File: src/rtl/sw_debounce_sync_pkg.sv
// rtl/sw_debounce_sync_pkg.sv - shared constants for switch conditioning and clock-divider stages
package sw_debounce_sync_pkg;

  localparam int SYS_CLK_HZ = 1_000_000;
  localparam int SW_WIDTH   = 4;

  function automatic int debounce_cycles(input int ms);
    return (SYS_CLK_HZ / 1000) * ms;
  endfunction

  localparam int SW_STABLE_CNT_1MHZ = debounce_cycles(10);

endpackage

File: src/rtl/sw_debounce_bit.sv
// rtl/sw_debounce_bit.sv - one switch bit: two-flop synchronizer, qualify counter, level and edge flops
module sw_debounce_bit #(
  parameter int STABLE_CNT = 10_000,
  parameter int CNT_W      = $clog2(STABLE_CNT)
) (
  input  logic clk_in,
  input  logic rst,
  input  logic raw,
  output logic db,
  output logic rise,
  output logic fall,
  output logic qual
);

  localparam logic [CNT_W-1:0] LAST = CNT_W'(STABLE_CNT - 1);

  logic             s1;
  logic             s2;
  logic [CNT_W-1:0] cnt;

  // High on the edge where the debounced level will flip; lets the top register sw_chg in step.
  assign qual = (s2 != db) && (cnt == LAST);

  always_ff @(posedge clk_in) begin
    if (rst) begin
      s1   <= 1'b0;
      s2   <= 1'b0;
      cnt  <= '0;
      db   <= 1'b0;
      rise <= 1'b0;
      fall <= 1'b0;
    end else begin
      s1   <= raw;
      s2   <= s1;
      rise <= qual & s2;
      fall <= qual & ~s2;
      if (s2 == db) begin
        cnt <= '0;
      end else if (qual) begin
        db  <= s2;
        cnt <= '0;
      end else begin
        cnt <= cnt + 1'b1;
      end
    end
  end

endmodule

File: src/rtl/sw_debounce_sync.sv
// rtl/sw_debounce_sync.sv - synchronize and debounce slide switches, emit level and edge pulses
module sw_debounce_sync
  import sw_debounce_sync_pkg::*;
#(
  parameter int WIDTH      = SW_WIDTH,
  parameter int STABLE_CNT = SW_STABLE_CNT_1MHZ,
  parameter int CNT_W      = $clog2(STABLE_CNT)
) (
  input  logic             clk_in,
  input  logic             rst,
  input  logic [WIDTH-1:0] sw_raw,
  output logic [WIDTH-1:0] sw_db,
  output logic [WIDTH-1:0] sw_rise,
  output logic [WIDTH-1:0] sw_fall,
  output logic             sw_chg
);

  logic [WIDTH-1:0] qual;

  for (genvar i = 0; i < WIDTH; i++) begin : g_bit
    sw_debounce_bit #(
      .STABLE_CNT(STABLE_CNT),
      .CNT_W     (CNT_W)
    ) u_bit (
      .clk_in(clk_in),
      .rst   (rst),
      .raw   (sw_raw[i]),
      .db    (sw_db[i]),
      .rise  (sw_rise[i]),
      .fall  (sw_fall[i]),
      .qual  (qual[i])
    );
  end

  always_ff @(posedge clk_in) begin
    if (rst) begin
      sw_chg <= 1'b0;
    end else begin
      sw_chg <= |qual;
    end
  end

endmodule

File: config.mk
export PLATFORM = ihp-sg13g2
export DESIGN_NAME = sw_debounce_sync
export DESIGN_NICKNAME = d
export VERILOG_FILES = /design/src/rtl/sw_debounce_sync_pkg.sv /design/src/rtl/sw_debounce_bit.sv /design/src/rtl/sw_debounce_sync.sv
export SDC_FILE = /design/constraint.sdc
export NUM_CORES = 1
export LEC_CHECK = 0
export BUFFER_PORTS_ARGS = -buffer_cell sg13g2_buf_2
export CORE_ASPECT_RATIO = 1.2
export CORE_MARGIN = 20
export CORE_UTILIZATION = 30
export CTS_BUF_LIST = sg13g2_buf_8
export CTS_CLUSTER_DIAMETER = 100
export DETAILED_ROUTE_END_ITERATION = 10
export HOLD_SLACK_MARGIN = 0.06
export MAX_ROUTING_LAYER = Metal4
export PLACE_DENSITY = 0.5
export SYNTH_ARGS = -nofsm -noshare
export SYNTH_HDL_FRONTEND = slang
export SYNTH_HIERARCHICAL = 1
export SYNTH_SLANG_ARGS = --single-unit
File: constraint.sdc
create_clock -name clk_in -period 0.85 [get_ports clk_in]
set_clock_uncertainty 0.05 [all_clocks]
set_input_delay 0.17 -clock clk_in [delete_from_list [all_inputs] [get_ports clk_in]]
set_output_delay 0.17 -clock clk_in [all_outputs]
set_load 0.01 [all_outputs]
==> results.json, run 1 <==
{
  "postLayoutCellArea_um2": 9520,
  "cts_max_level": 4,
  "path_clk_slew_ns": 0.03,
  "cp_slowest_cell": "nand3_1",
  "grt_max_degree": 17,
  "grt_usage_pct": 5.83,
  "yosysTopAreaCell": "dfrbpq_1",
  "syn_to_final_growth_pct": 42.2,
  "grtUsagemetal3_pct": 6.23,
  "path_class": "flop to flop",
  "crit_path_start": "g_bit[2].u_bit/cnt[6]",
  "netlist_area_um2": 6700,
  "r2r_setup_slack_ns": -0.18,
  "seqCellArea_um2": 3850,
  "period_share_pct": 121,
  "worstPathRequired_ns": 0.91,
  "r2r_start": "g_bit[2].u_bit/cnt[6]",
  "cts-root-buf": "buf_8",
  "drt_iter0_drc": 117,
  "synth-simple-area-share_pct": 26.2,
  "dieArea_um2": 35900,
  "p_leak_uw": 0.797,
  "utilization_pct": 44.2,
  "cpPeakStageDelay_ns": 0.20,
  "taps": 0,
  "yosys.area.top_type_share_pct": 56.3,
  "clock_path_buffers": 2,
  "setup_slack_ns": -0.178,
  "power.density_nw_per_um2": 799,
  "via_count": 2952,
  "violations": "fanout limit, setup timing",
  "nFillCells": 1307,
  "vdd_ir_drop_max_mv": 7.36,
  "grt_first_pass_wirelength_mm": 17.3,
  "synth-compound-area-share_pct": 1.63,
  "hold_violations": 0,
  "max_freq_ghz": 0.973,
  "grt_pass1_vias": 3050,
  "synth_area_leaders": "dfrbpq_1, xnor2_1, nor2_1",
  "drv_fanout": 1,
  "grt_setup_unrepaired": "yes",
  "fin_cells": 620,
  "hp-class": "input port to flop",
  "coreArea_um2": 21600,
  "drt-total-wl_mm": 10.8,
  "drive_above_1_share_pct": 32.9,
  "worstPathMaxFanout": 4,
  "postRouteAntennaNets": 0,
  "overflow": 0,
  "cts_sinks": 77,
  "pin_count": 19,
  "start_kind": "flop",
  "avgSynthCellArea_um2": 18.2,
  "synth_mux_area_share_pct": 0,
  "antenna_found_initial": 0,
  "place_inst": 561,
  "reg2regPathDepth": 5,
  "outcome": "finished, violations left",
  "rr_endpoint": "g_bit[2].u_bit/cnt[13]",
  "total_power_uw": 7610,
  "seq_area_frac_synth_pct": 56.3,
  "final_max_slew_viol_count": 0,
  "synth.ff_latch_count": 77,
  "slew_headroom_pct": 91.3,
  "wire_per_inst_um": 17.4,
  "placed_cell_area_um2": 8260,
  "initial_core_util_pct": 31.1,
  "yosys-top-cells-count": "dfrbpq_1, nor2_1, xnor2_1",
  "gp_congestion": 0.589,
  "final_nets": 615,
  "synth_xor_area_share_pct": 12.1,
  "synth_cells": 368,
  "grt_use_metal2_pct": 11.1,
  "setup.worst_path.end": "g_bit[2].u_bit/cnt[13]",
  "die_h_um": 204,
  "use_metal4_pct": 0,
  "drcViolationCount": 0,
  "multi_input_area_um2": 3060,
  "path_cells": "buf_1 > nand3_1 > nor4_2 > xnor2_1 > nor2_2",
  "insertion_delay_ns": 0.23,
  "fp-row-count": 42,
  "synth_comb_area_leader": "simple AND/OR/NAND/NOR gates",
  "viasPerCell": 4.76,
  "num_antenna_cells": 0,
  "busiest_layer": "Metal2",
  "numPortBuffers": 18,
  "cap_violations": 0,
  "synthDistinctLibCells": 23,
  "synth_warnings": 7,
  "tightest_slew_ns": 0.218,
  "synth_flop_cell": "dfrbpq_1",
  "crit_arrival_ns": 1.09,
  "numCtsBuffers": 17,
  "layout_min_cycle_time_ns": 1.03,
  "setup_viol": 54,
  "worst_setup_path_end_kind": "flop",
  "die_x_um": 176,
  "cts_tree": "done",
  "firstDrtPassIters": 4,
  "hpwl_mm": 7.64
}
[area by class of cell]
cell class              count  area share, %
flip-flops and latches     77           40.4
multi-input cells         262           32.1
repair buffers            162           16.0
tie cells                  77           5.87
clock buffers              17           4.21
clock inverters            13          0.743
inverters                  12          0.686
[registers in the layout (all words and copies together) (netlist names)]
signal and cells:
g_bit.u_bit/fall 4, g_bit.u_bit/cnt 56, g_bit.u_bit/db 4, g_bit.u_bit/s2 4
sw_chg 1, g_bit.u_bit/rise 4, g_bit.u_bit/s1 4
[worst max-delay path: cells and delay by family (launching register included)]
family / cells / cell delay [ns]
AND/OR/NAND/NOR: 3 / 0.43
XOR/XNOR: 1 / 0.14
flip-flops: 1 / 0.19
buffers and inverters: 1 / 0.09
[cells by family (layout without fill, tap and decap cells)]
logic type / after synthesis / count (layout)
and+or+nand+nor: 194 / 194
buffers and inverters: 24 / 204
xor gates and xnor gates: 56 / 56
other: 5 / 77
DFF: 77 / 77
AOI/OAI and AO/OA: 12 / 12
[worst min-delay path by stage]
stage,cells after the start,from,to
2_1_floorplan,1,rst,g_bit[0].u_bit/db
3_3_place_gp,1,g_bit[1].u_bit/s1,g_bit[1].u_bit/s2
3_5_place_dp,1,g_bit[1].u_bit/s1,g_bit[1].u_bit/s2
4_1_cts,3,rst,g_bit[1].u_bit/s2
5_1_grt,3,rst,g_bit[1].u_bit/s2
6_report,3,rst,g_bit[1].u_bit/s2
[layer usage]
layer   up-vias  wire [um]
Metal2     1219       6460
Metal1     1713          -
Metal5        -          0
Metal4        0         75
Metal3       20       4230
[cells in the final DEF, fill, tap and decap left out, types with 10 or more instances in the layout]
cell       n
nand3_1   24
nor2b_1   10
nand2_1   12
xnor2_1   40
nor2_1    29
tiehi     77
dfrbpq_1  36
nand4_1   16
inv_1     25
buf_4     13
buf_1     99
buf_8     26
dfrbpq_2  41
nor2_2    48
xor2_1    16
buf_2     37
nor3_2    19
[power breakdown]
part	total, uW	switching [uW]	internal, uW
registers	4940	6.03	4940
logic	148	90.8	56.8
clock network	2520	1010	1500
total	7610	1110	6490
[stage by stage]
step           TNS, ns  hold slack, ns  setup slack (ns)
2_1_floorplan    -2.71           0.173           -0.0682
3_3_place_gp     -6.90           0.198            -0.180
3_5_place_dp     -7.43           0.197            -0.198
4_1_cts          -7.50           0.131            -0.177
5_1_grt         -11.65           0.134            -0.260
6_report         -7.62           0.135            -0.178
[timing repair]
action	4_1_cts	5_1_grt
hold buffers	4	0
resized for setup	65	41
endpoints found under the hold margin	4	0
setup buffers	15	13
pin swaps	52	36
setup endpoints to repair	55	68
Note: power is estimated with default switching activity, not from simulation.
==> run 2: changes to the inputs <==
--- a/config.mk
+++ b/config.mk
@@ -5,7 +5,7 @@
 export SDC_FILE = /design/constraint.sdc
 export NUM_CORES = 1
 export LEC_CHECK = 0
-export BUFFER_PORTS_ARGS = -buffer_cell sg13g2_buf_2
+export BUFFER_PORTS_ARGS = -buffer_cell sg13g2_buf_4
 export CORE_ASPECT_RATIO = 1.2
 export CORE_MARGIN = 20
 export CORE_UTILIZATION = 30
@@ -15,6 +15,7 @@
 export HOLD_SLACK_MARGIN = 0.06
 export MAX_ROUTING_LAYER = Metal4
 export PLACE_DENSITY = 0.5
+export RECOVER_POWER = 25
 export SYNTH_ARGS = -nofsm -noshare
 export SYNTH_HDL_FRONTEND = slang
 export SYNTH_HIERARCHICAL = 1
==> run 2 against run 1 <==
Net effect: power barely moved; largest cell class unchanged; cell count rose by 2.1%; first-iteration DRC count rose by 1.7%; worst setup slack got worse by 0.0061 ns; critical path depth did not move; highest routed layer unchanged; the flow still finishes with violations (fanout limit, setup timing); clock-buffer cell count did not move; global-route usage rose by 0.10 points.
==> results.json, run 2 (synthesis results as in run 1) <==
{
  "worstPathMaxFanout": 8,
  "clock_path_buffers": 2,
  "firstDrtPassIters": 4,
  "drt-total-wl_mm": 10.8,
  "fin_cells": 633,
  "hold_violations": 0,
  "worst_setup_path_end_kind": "flop",
  "setup_viol": 53,
  "gp_congestion": 0.589,
  "grt_max_degree": 17,
  "cts_sinks": 77,
  "drive_above_1_share_pct": 29.2,
  "wl_metal3_mm": 4.31,
  "antenna_found_initial": 0,
  "taps": 0,
  "grt_setup_unrepaired": "yes",
  "start_kind": "flop",
  "die_x_um": 176,
  "drcViolationCount": 0,
  "via_count": 2966,
  "setup_slack_ns": -0.184,
  "metal2_length_mm": 6.43,
  "num_antenna_cells": 0,
  "overflow": 0,
  "hp-class": "input port to flop",
  "final_nets": 626,
  "seqCellArea_um2": 3840,
  "worstPathRequired_ns": 0.91,
  "viasPerCell": 4.69,
  "multi_input_area_um2": 2980,
  "power.density_nw_per_um2": 796,
  "wire_per_inst_um": 17.0,
  "max_flop_register": "g_bit.u_bit/cnt",
  "path_clk_slew_ns": 0.03,
  "cts_max_level": 4,
  "insertion_delay_ns": 0.23,
  "slew_headroom_pct": 91.7,
  "cts_tree": "done",
  "dieArea_um2": 35900,
  "cts-root-buf": "buf_8",
  "die_h_um": 204,
  "fp-row-count": 42,
  "nFillCells": 1329,
  "utilization_pct": 44.3,
  "final_common_cell": "buf_1",
  "wl_metal4_um": 36,
  "violations": "fanout limit, setup timing",
  "syn_to_final_growth_pct": 42.8,
  "coreArea_um2": 21600,
  "largest_register_ffs": 56,
  "total_power_uw": 7610,
  "period_share_pct": 122,
  "max_freq_ghz": 0.968,
  "mostFrequentLayoutCells": "buf_1, tiehi, nor2_2, dfrbpq_1, xnor2_1",
  "cap_violations": 0,
  "grt_first_pass_wirelength_mm": 17.9,
  "path_class": "flop to flop",
  "numPortBuffers": 18,
  "outcome": "finished, violations left",
  "p_leak_uw": 0.791,
  "initial_core_util_pct": 31.1,
  "hpwl_mm": 8.01,
  "drv_fanout": 1,
  "drt_iter0_drc": 119,
  "postRouteAntennaNets": 0,
  "grt_pass1_vias": 3177,
  "vdd_ir_drop_max_mv": 17.0,
  "grt_usage_pct": 5.93,
  "layout_min_cycle_time_ns": 1.03,
  "tightest_slew_ns": 0.208,
  "numCtsBuffers": 17,
  "final_max_slew_viol_count": 0,
  "pin_count": 19,
  "crit_arrival_ns": 1.09,
  "place_inst": 567
}
run 2: worst paths after layout:
| kind | start | to | slack, ns | cells after the start |
|---|---|---|---|---|
| setup / recovery | g_bit[3].u_bit/cnt[0] | g_bit[3].u_bit/cnt[12] | -0.18 | 5 |
| hold / removal | rst | g_bit[2].u_bit/db | 0.11 | 3 |
| setup reg to reg | g_bit[3].u_bit/cnt[0] | g_bit[3].u_bit/cnt[12] | -0.18 | 5 |
| hold reg to reg | g_bit[1].u_bit/s1 | g_bit[1].u_bit/s2 | 0.21 | 1 |
run 2: stage by stage:
step | TNS, ns | instance area, um^2 | hold WS (ns) | setup slack, ns
finish | -6.91 | 9560 | 0.112 | -0.184
global route | -10.64 | 9560 | 0.0970 | -0.267
CTS | -6.97 | 9340 | 0.112 | -0.177
detailed placement | -7.43 | 8400 | 0.200 | -0.189
global placement | -6.97 | 8400 | 0.199 | -0.203
floorplan | -2.71 | 7300 | 0.173 | -0.0682
run 2: power breakdown:
| group | switching, uW | internal [uW] |
|---|---|---|
| combinational | 90.3 | 56.9 |
| clock | 1010 | 1510 |
| sequential | 6.55 | 4940 |
| total | 1110 | 6500 |
run 2: critical path: stages, from the launching register on:
cell and delay, ns:
dfrbpq_2 0.19, nand4_1 0.13, buf_4 0.13, nor4_1 0.21, xnor2_1 0.15, nor2_2 0.06
run 2: repair_timing:
action,4_1_cts,5_1_grt
gates resized for setup,56,27
setup endpoints to repair,55,67
hold endpoints to repair,4,0
setup buffers,18,13
hold buffers,4,0
pin swaps,43,28
run 2: cell type report:
| type | count | share of cell area (%) |
|---|---|---|
| multi-input cells | 262 | 31.2 |
| clock buffers | 17 | 4.19 |
| inverters | 12 | 0.683 |
| flip-flops and latches | 77 | 40.1 |
| clock inverters | 15 | 0.854 |
| repair buffers | 173 | 17.1 |
| tie cells | 77 | 5.85 |
run 2: layer usage:
layer / GRT usage (%) / share of wire (%) / up-vias
Metal2: 11.0 / 60 / 1213
Metal1: - / - / 1735
Metal3: 6.62 / 40 / 18
Metal5: - / 0 / -
Metal4: 0 / 0.33 / 0
==> run 3: changes to the inputs <==
--- a/config.mk
+++ b/config.mk
@@ -16,6 +16,7 @@
 export MAX_ROUTING_LAYER = Metal4
 export PLACE_DENSITY = 0.5
 export RECOVER_POWER = 25
+export SETUP_SLACK_MARGIN = 0.1
 export SYNTH_ARGS = -nofsm -noshare
 export SYNTH_HDL_FRONTEND = slang
 export SYNTH_HIERARCHICAL = 1
==> run 3 against run 2 <==
Net effect: the flow still finishes with violations (fanout limit, setup timing); utilization rose by 0.99 points; power down 0.42%; worst setup slack worse by 0.022 ns; critical path depth grew 1.
==> results.json, run 3 (synthesis results as in run 1) <==
{
  "cts-root-buf": "buf_8",
  "cts_tree": "done",
  "r2r_start": "g_bit[1].u_bit/cnt[10]",
  "start_kind": "flop",
  "path_clk_slew_ns": 0.03,
  "cts_sinks": 77,
  "grt_first_pass_wirelength_mm": 17.4,
  "pin_count": 19,
  "worstPathRequired_ns": 0.92,
  "largest_register_ffs": 56,
  "drt_iter0_drc": 118,
  "slew_headroom_pct": 90.7,
  "power.density_nw_per_um2": 775,
  "syn_to_final_growth_pct": 45.9,
  "postLayoutCellArea_um2": 9770,
  "numCtsBuffers": 17,
  "dieArea_um2": 35900,
  "min_path_cells": 1,
  "tightest_slew_ns": 0.233,
  "wire_per_inst_um": 17.0,
  "min_to": "g_bit[1].u_bit/s2",
  "final_nets": 623,
  "p_leak_uw": 0.787,
  "grt_setup_unrepaired": "yes",
  "nFillCells": 1296,
  "worst_setup_path_end_kind": "flop",
  "final_common_cell": "buf_1",
  "setup_viol": 53,
  "cts_max_level": 4,
  "drive_above_1_share_pct": 35.1,
  "r2r_setup_slack_ns": -0.21,
  "violations": "fanout limit, setup timing",
  "worstHoldStart": "g_bit[1].u_bit/s1",
  "cap_violations": 0,
  "layout_min_cycle_time_ns": 1.06,
  "drcViolationCount": 0,
  "placed_cell_area_um2": 8360,
  "numPortBuffers": 18,
  "initial_core_util_pct": 31.1,
  "hold_violations": 0,
  "max_flop_register": "g_bit.u_bit/cnt",
  "drt-total-wl_mm": 10.7,
  "hp-class": "flop to flop",
  "crit_path_start": "g_bit[1].u_bit/cnt[10]",
  "crit_arrival_ns": 1.12,
  "coreArea_um2": 21600,
  "die_x_um": 176,
  "insertion_delay_ns": 0.23,
  "via_count": 2950,
  "hpwl_mm": 7.66,
  "drv_fanout": 1,
  "reg2regPathDepth": 6,
  "whs_ns": 0.208,
  "path_class": "flop to flop",
  "taps": 0,
  "postRouteAntennaNets": 0,
  "max_freq_ghz": 0.947,
  "die_h_um": 204,
  "vdd_ir_drop_max_mv": 14.0,
  "period_share_pct": 124,
  "firstDrtPassIters": 4,
  "outcome": "finished, violations left",
  "clock_path_buffers": 2,
  "fp-row-count": 42,
  "final_max_slew_viol_count": 0,
  "gp_congestion": 0.591,
  "grt_usage_pct": 5.87,
  "mostFrequentLayoutCells": "buf_1, tiehi, nor2_2",
  "grt_max_degree": 17,
  "overflow": 0,
  "antenna_found_initial": 0,
  "num_antenna_cells": 0,
  "grt_pass1_vias": 3128,
  "rr_endpoint": "g_bit[1].u_bit/cnt[12]",
  "viasPerCell": 4.70,
  "worstPathMaxFanout": 3,
  "setup_slack_ns": -0.206
}
[run 3: changes by cell type in the layout (fill, tap and decap cells not counted), sizes merged]
cell         previous run  this run
dlygate4sd2             3         4
inv                    27        24
buf                   183       178
dlygate4sd3             4         5
[run 3: report_power, final]
part | internal (uW) | switching, uW
Clock | 1500 | 987
Sequential | 4940 | 6.26
Combinational | 58.3 | 91.6
Total | 6490 | 1090
[run 3: per-stage QoR]
stage	setup slack [ns]	instances	power, uW	TNS (ns)	utilization, %
after global placement	-0.177	566	5100	-7.09	38.8
after floorplan	-0.0679	440	5060	-2.71	-
after global routing	-0.246	627	7830	-9.99	45.3
after CTS	-0.172	620	7660	-6.77	44.0
final	-0.206	627	7580	-6.54	45.3
after detailed placement	-0.174	566	5100	-7.19	38.8
[run 3: repair_timing]
item | 4_1_cts | 5_1_grt
setup buffers | 20 | 7
gates resized for setup | 94 | 46
pin swaps | 64 | 35
endpoints found under the hold margin | 6 | 0
cloned | 0 | 0
hold buffers | 5 | 0
setup endpoints to repair | 70 | 78
[run 3: final cells by class]
cell class | instances | area, um^2 | area share (%)
sequential | 77 | 3850 | 39.4
clock buffer | 17 | 401 | 4.10
multi-input combinational | 262 | 3120 | 31.9
clock inverter | 12 | 65.3 | 0.668
inverter | 12 | 65.3 | 0.668
timing repair buffer | 170 | 1720 | 17.6
tie | 77 | 559 | 5.72
[run 3: worst max-delay path by stage]
stage / end / slack [ns] / cells after the start
CTS: g_bit[1].u_bit/cnt[8] / -0.17 / 5
detailed placement: g_bit[1].u_bit/cnt[7] / -0.17 / 5
finish: g_bit[1].u_bit/cnt[12] / -0.21 / 6
global placement: g_bit[3].u_bit/cnt[13] / -0.18 / 5
global route: g_bit[1].u_bit/cnt[12] / -0.25 / 6
floorplan: g_bit[1].u_bit/cnt[12] / -0.07 / 5
[run 3: layer usage]
layer | vias to the layer above | routed length, um | global-route usage (%)
Metal5 | - | 0 | -
Metal1 | 1723 | - | -
Metal3 | 20 | 4130 | 6.46
Metal2 | 1207 | 6510 | 11.0
Metal4 | 0 | 53 | 0
[run 3: critical path, stage by stage, from the launching register on]
cell and delay [ns]:
dfrbpq_2 0.18, buf_1 0.07, buf_1 0.10, nand4_1 0.21
nor4_2 0.17, xnor2_1 0.13, nor2_1 0.04
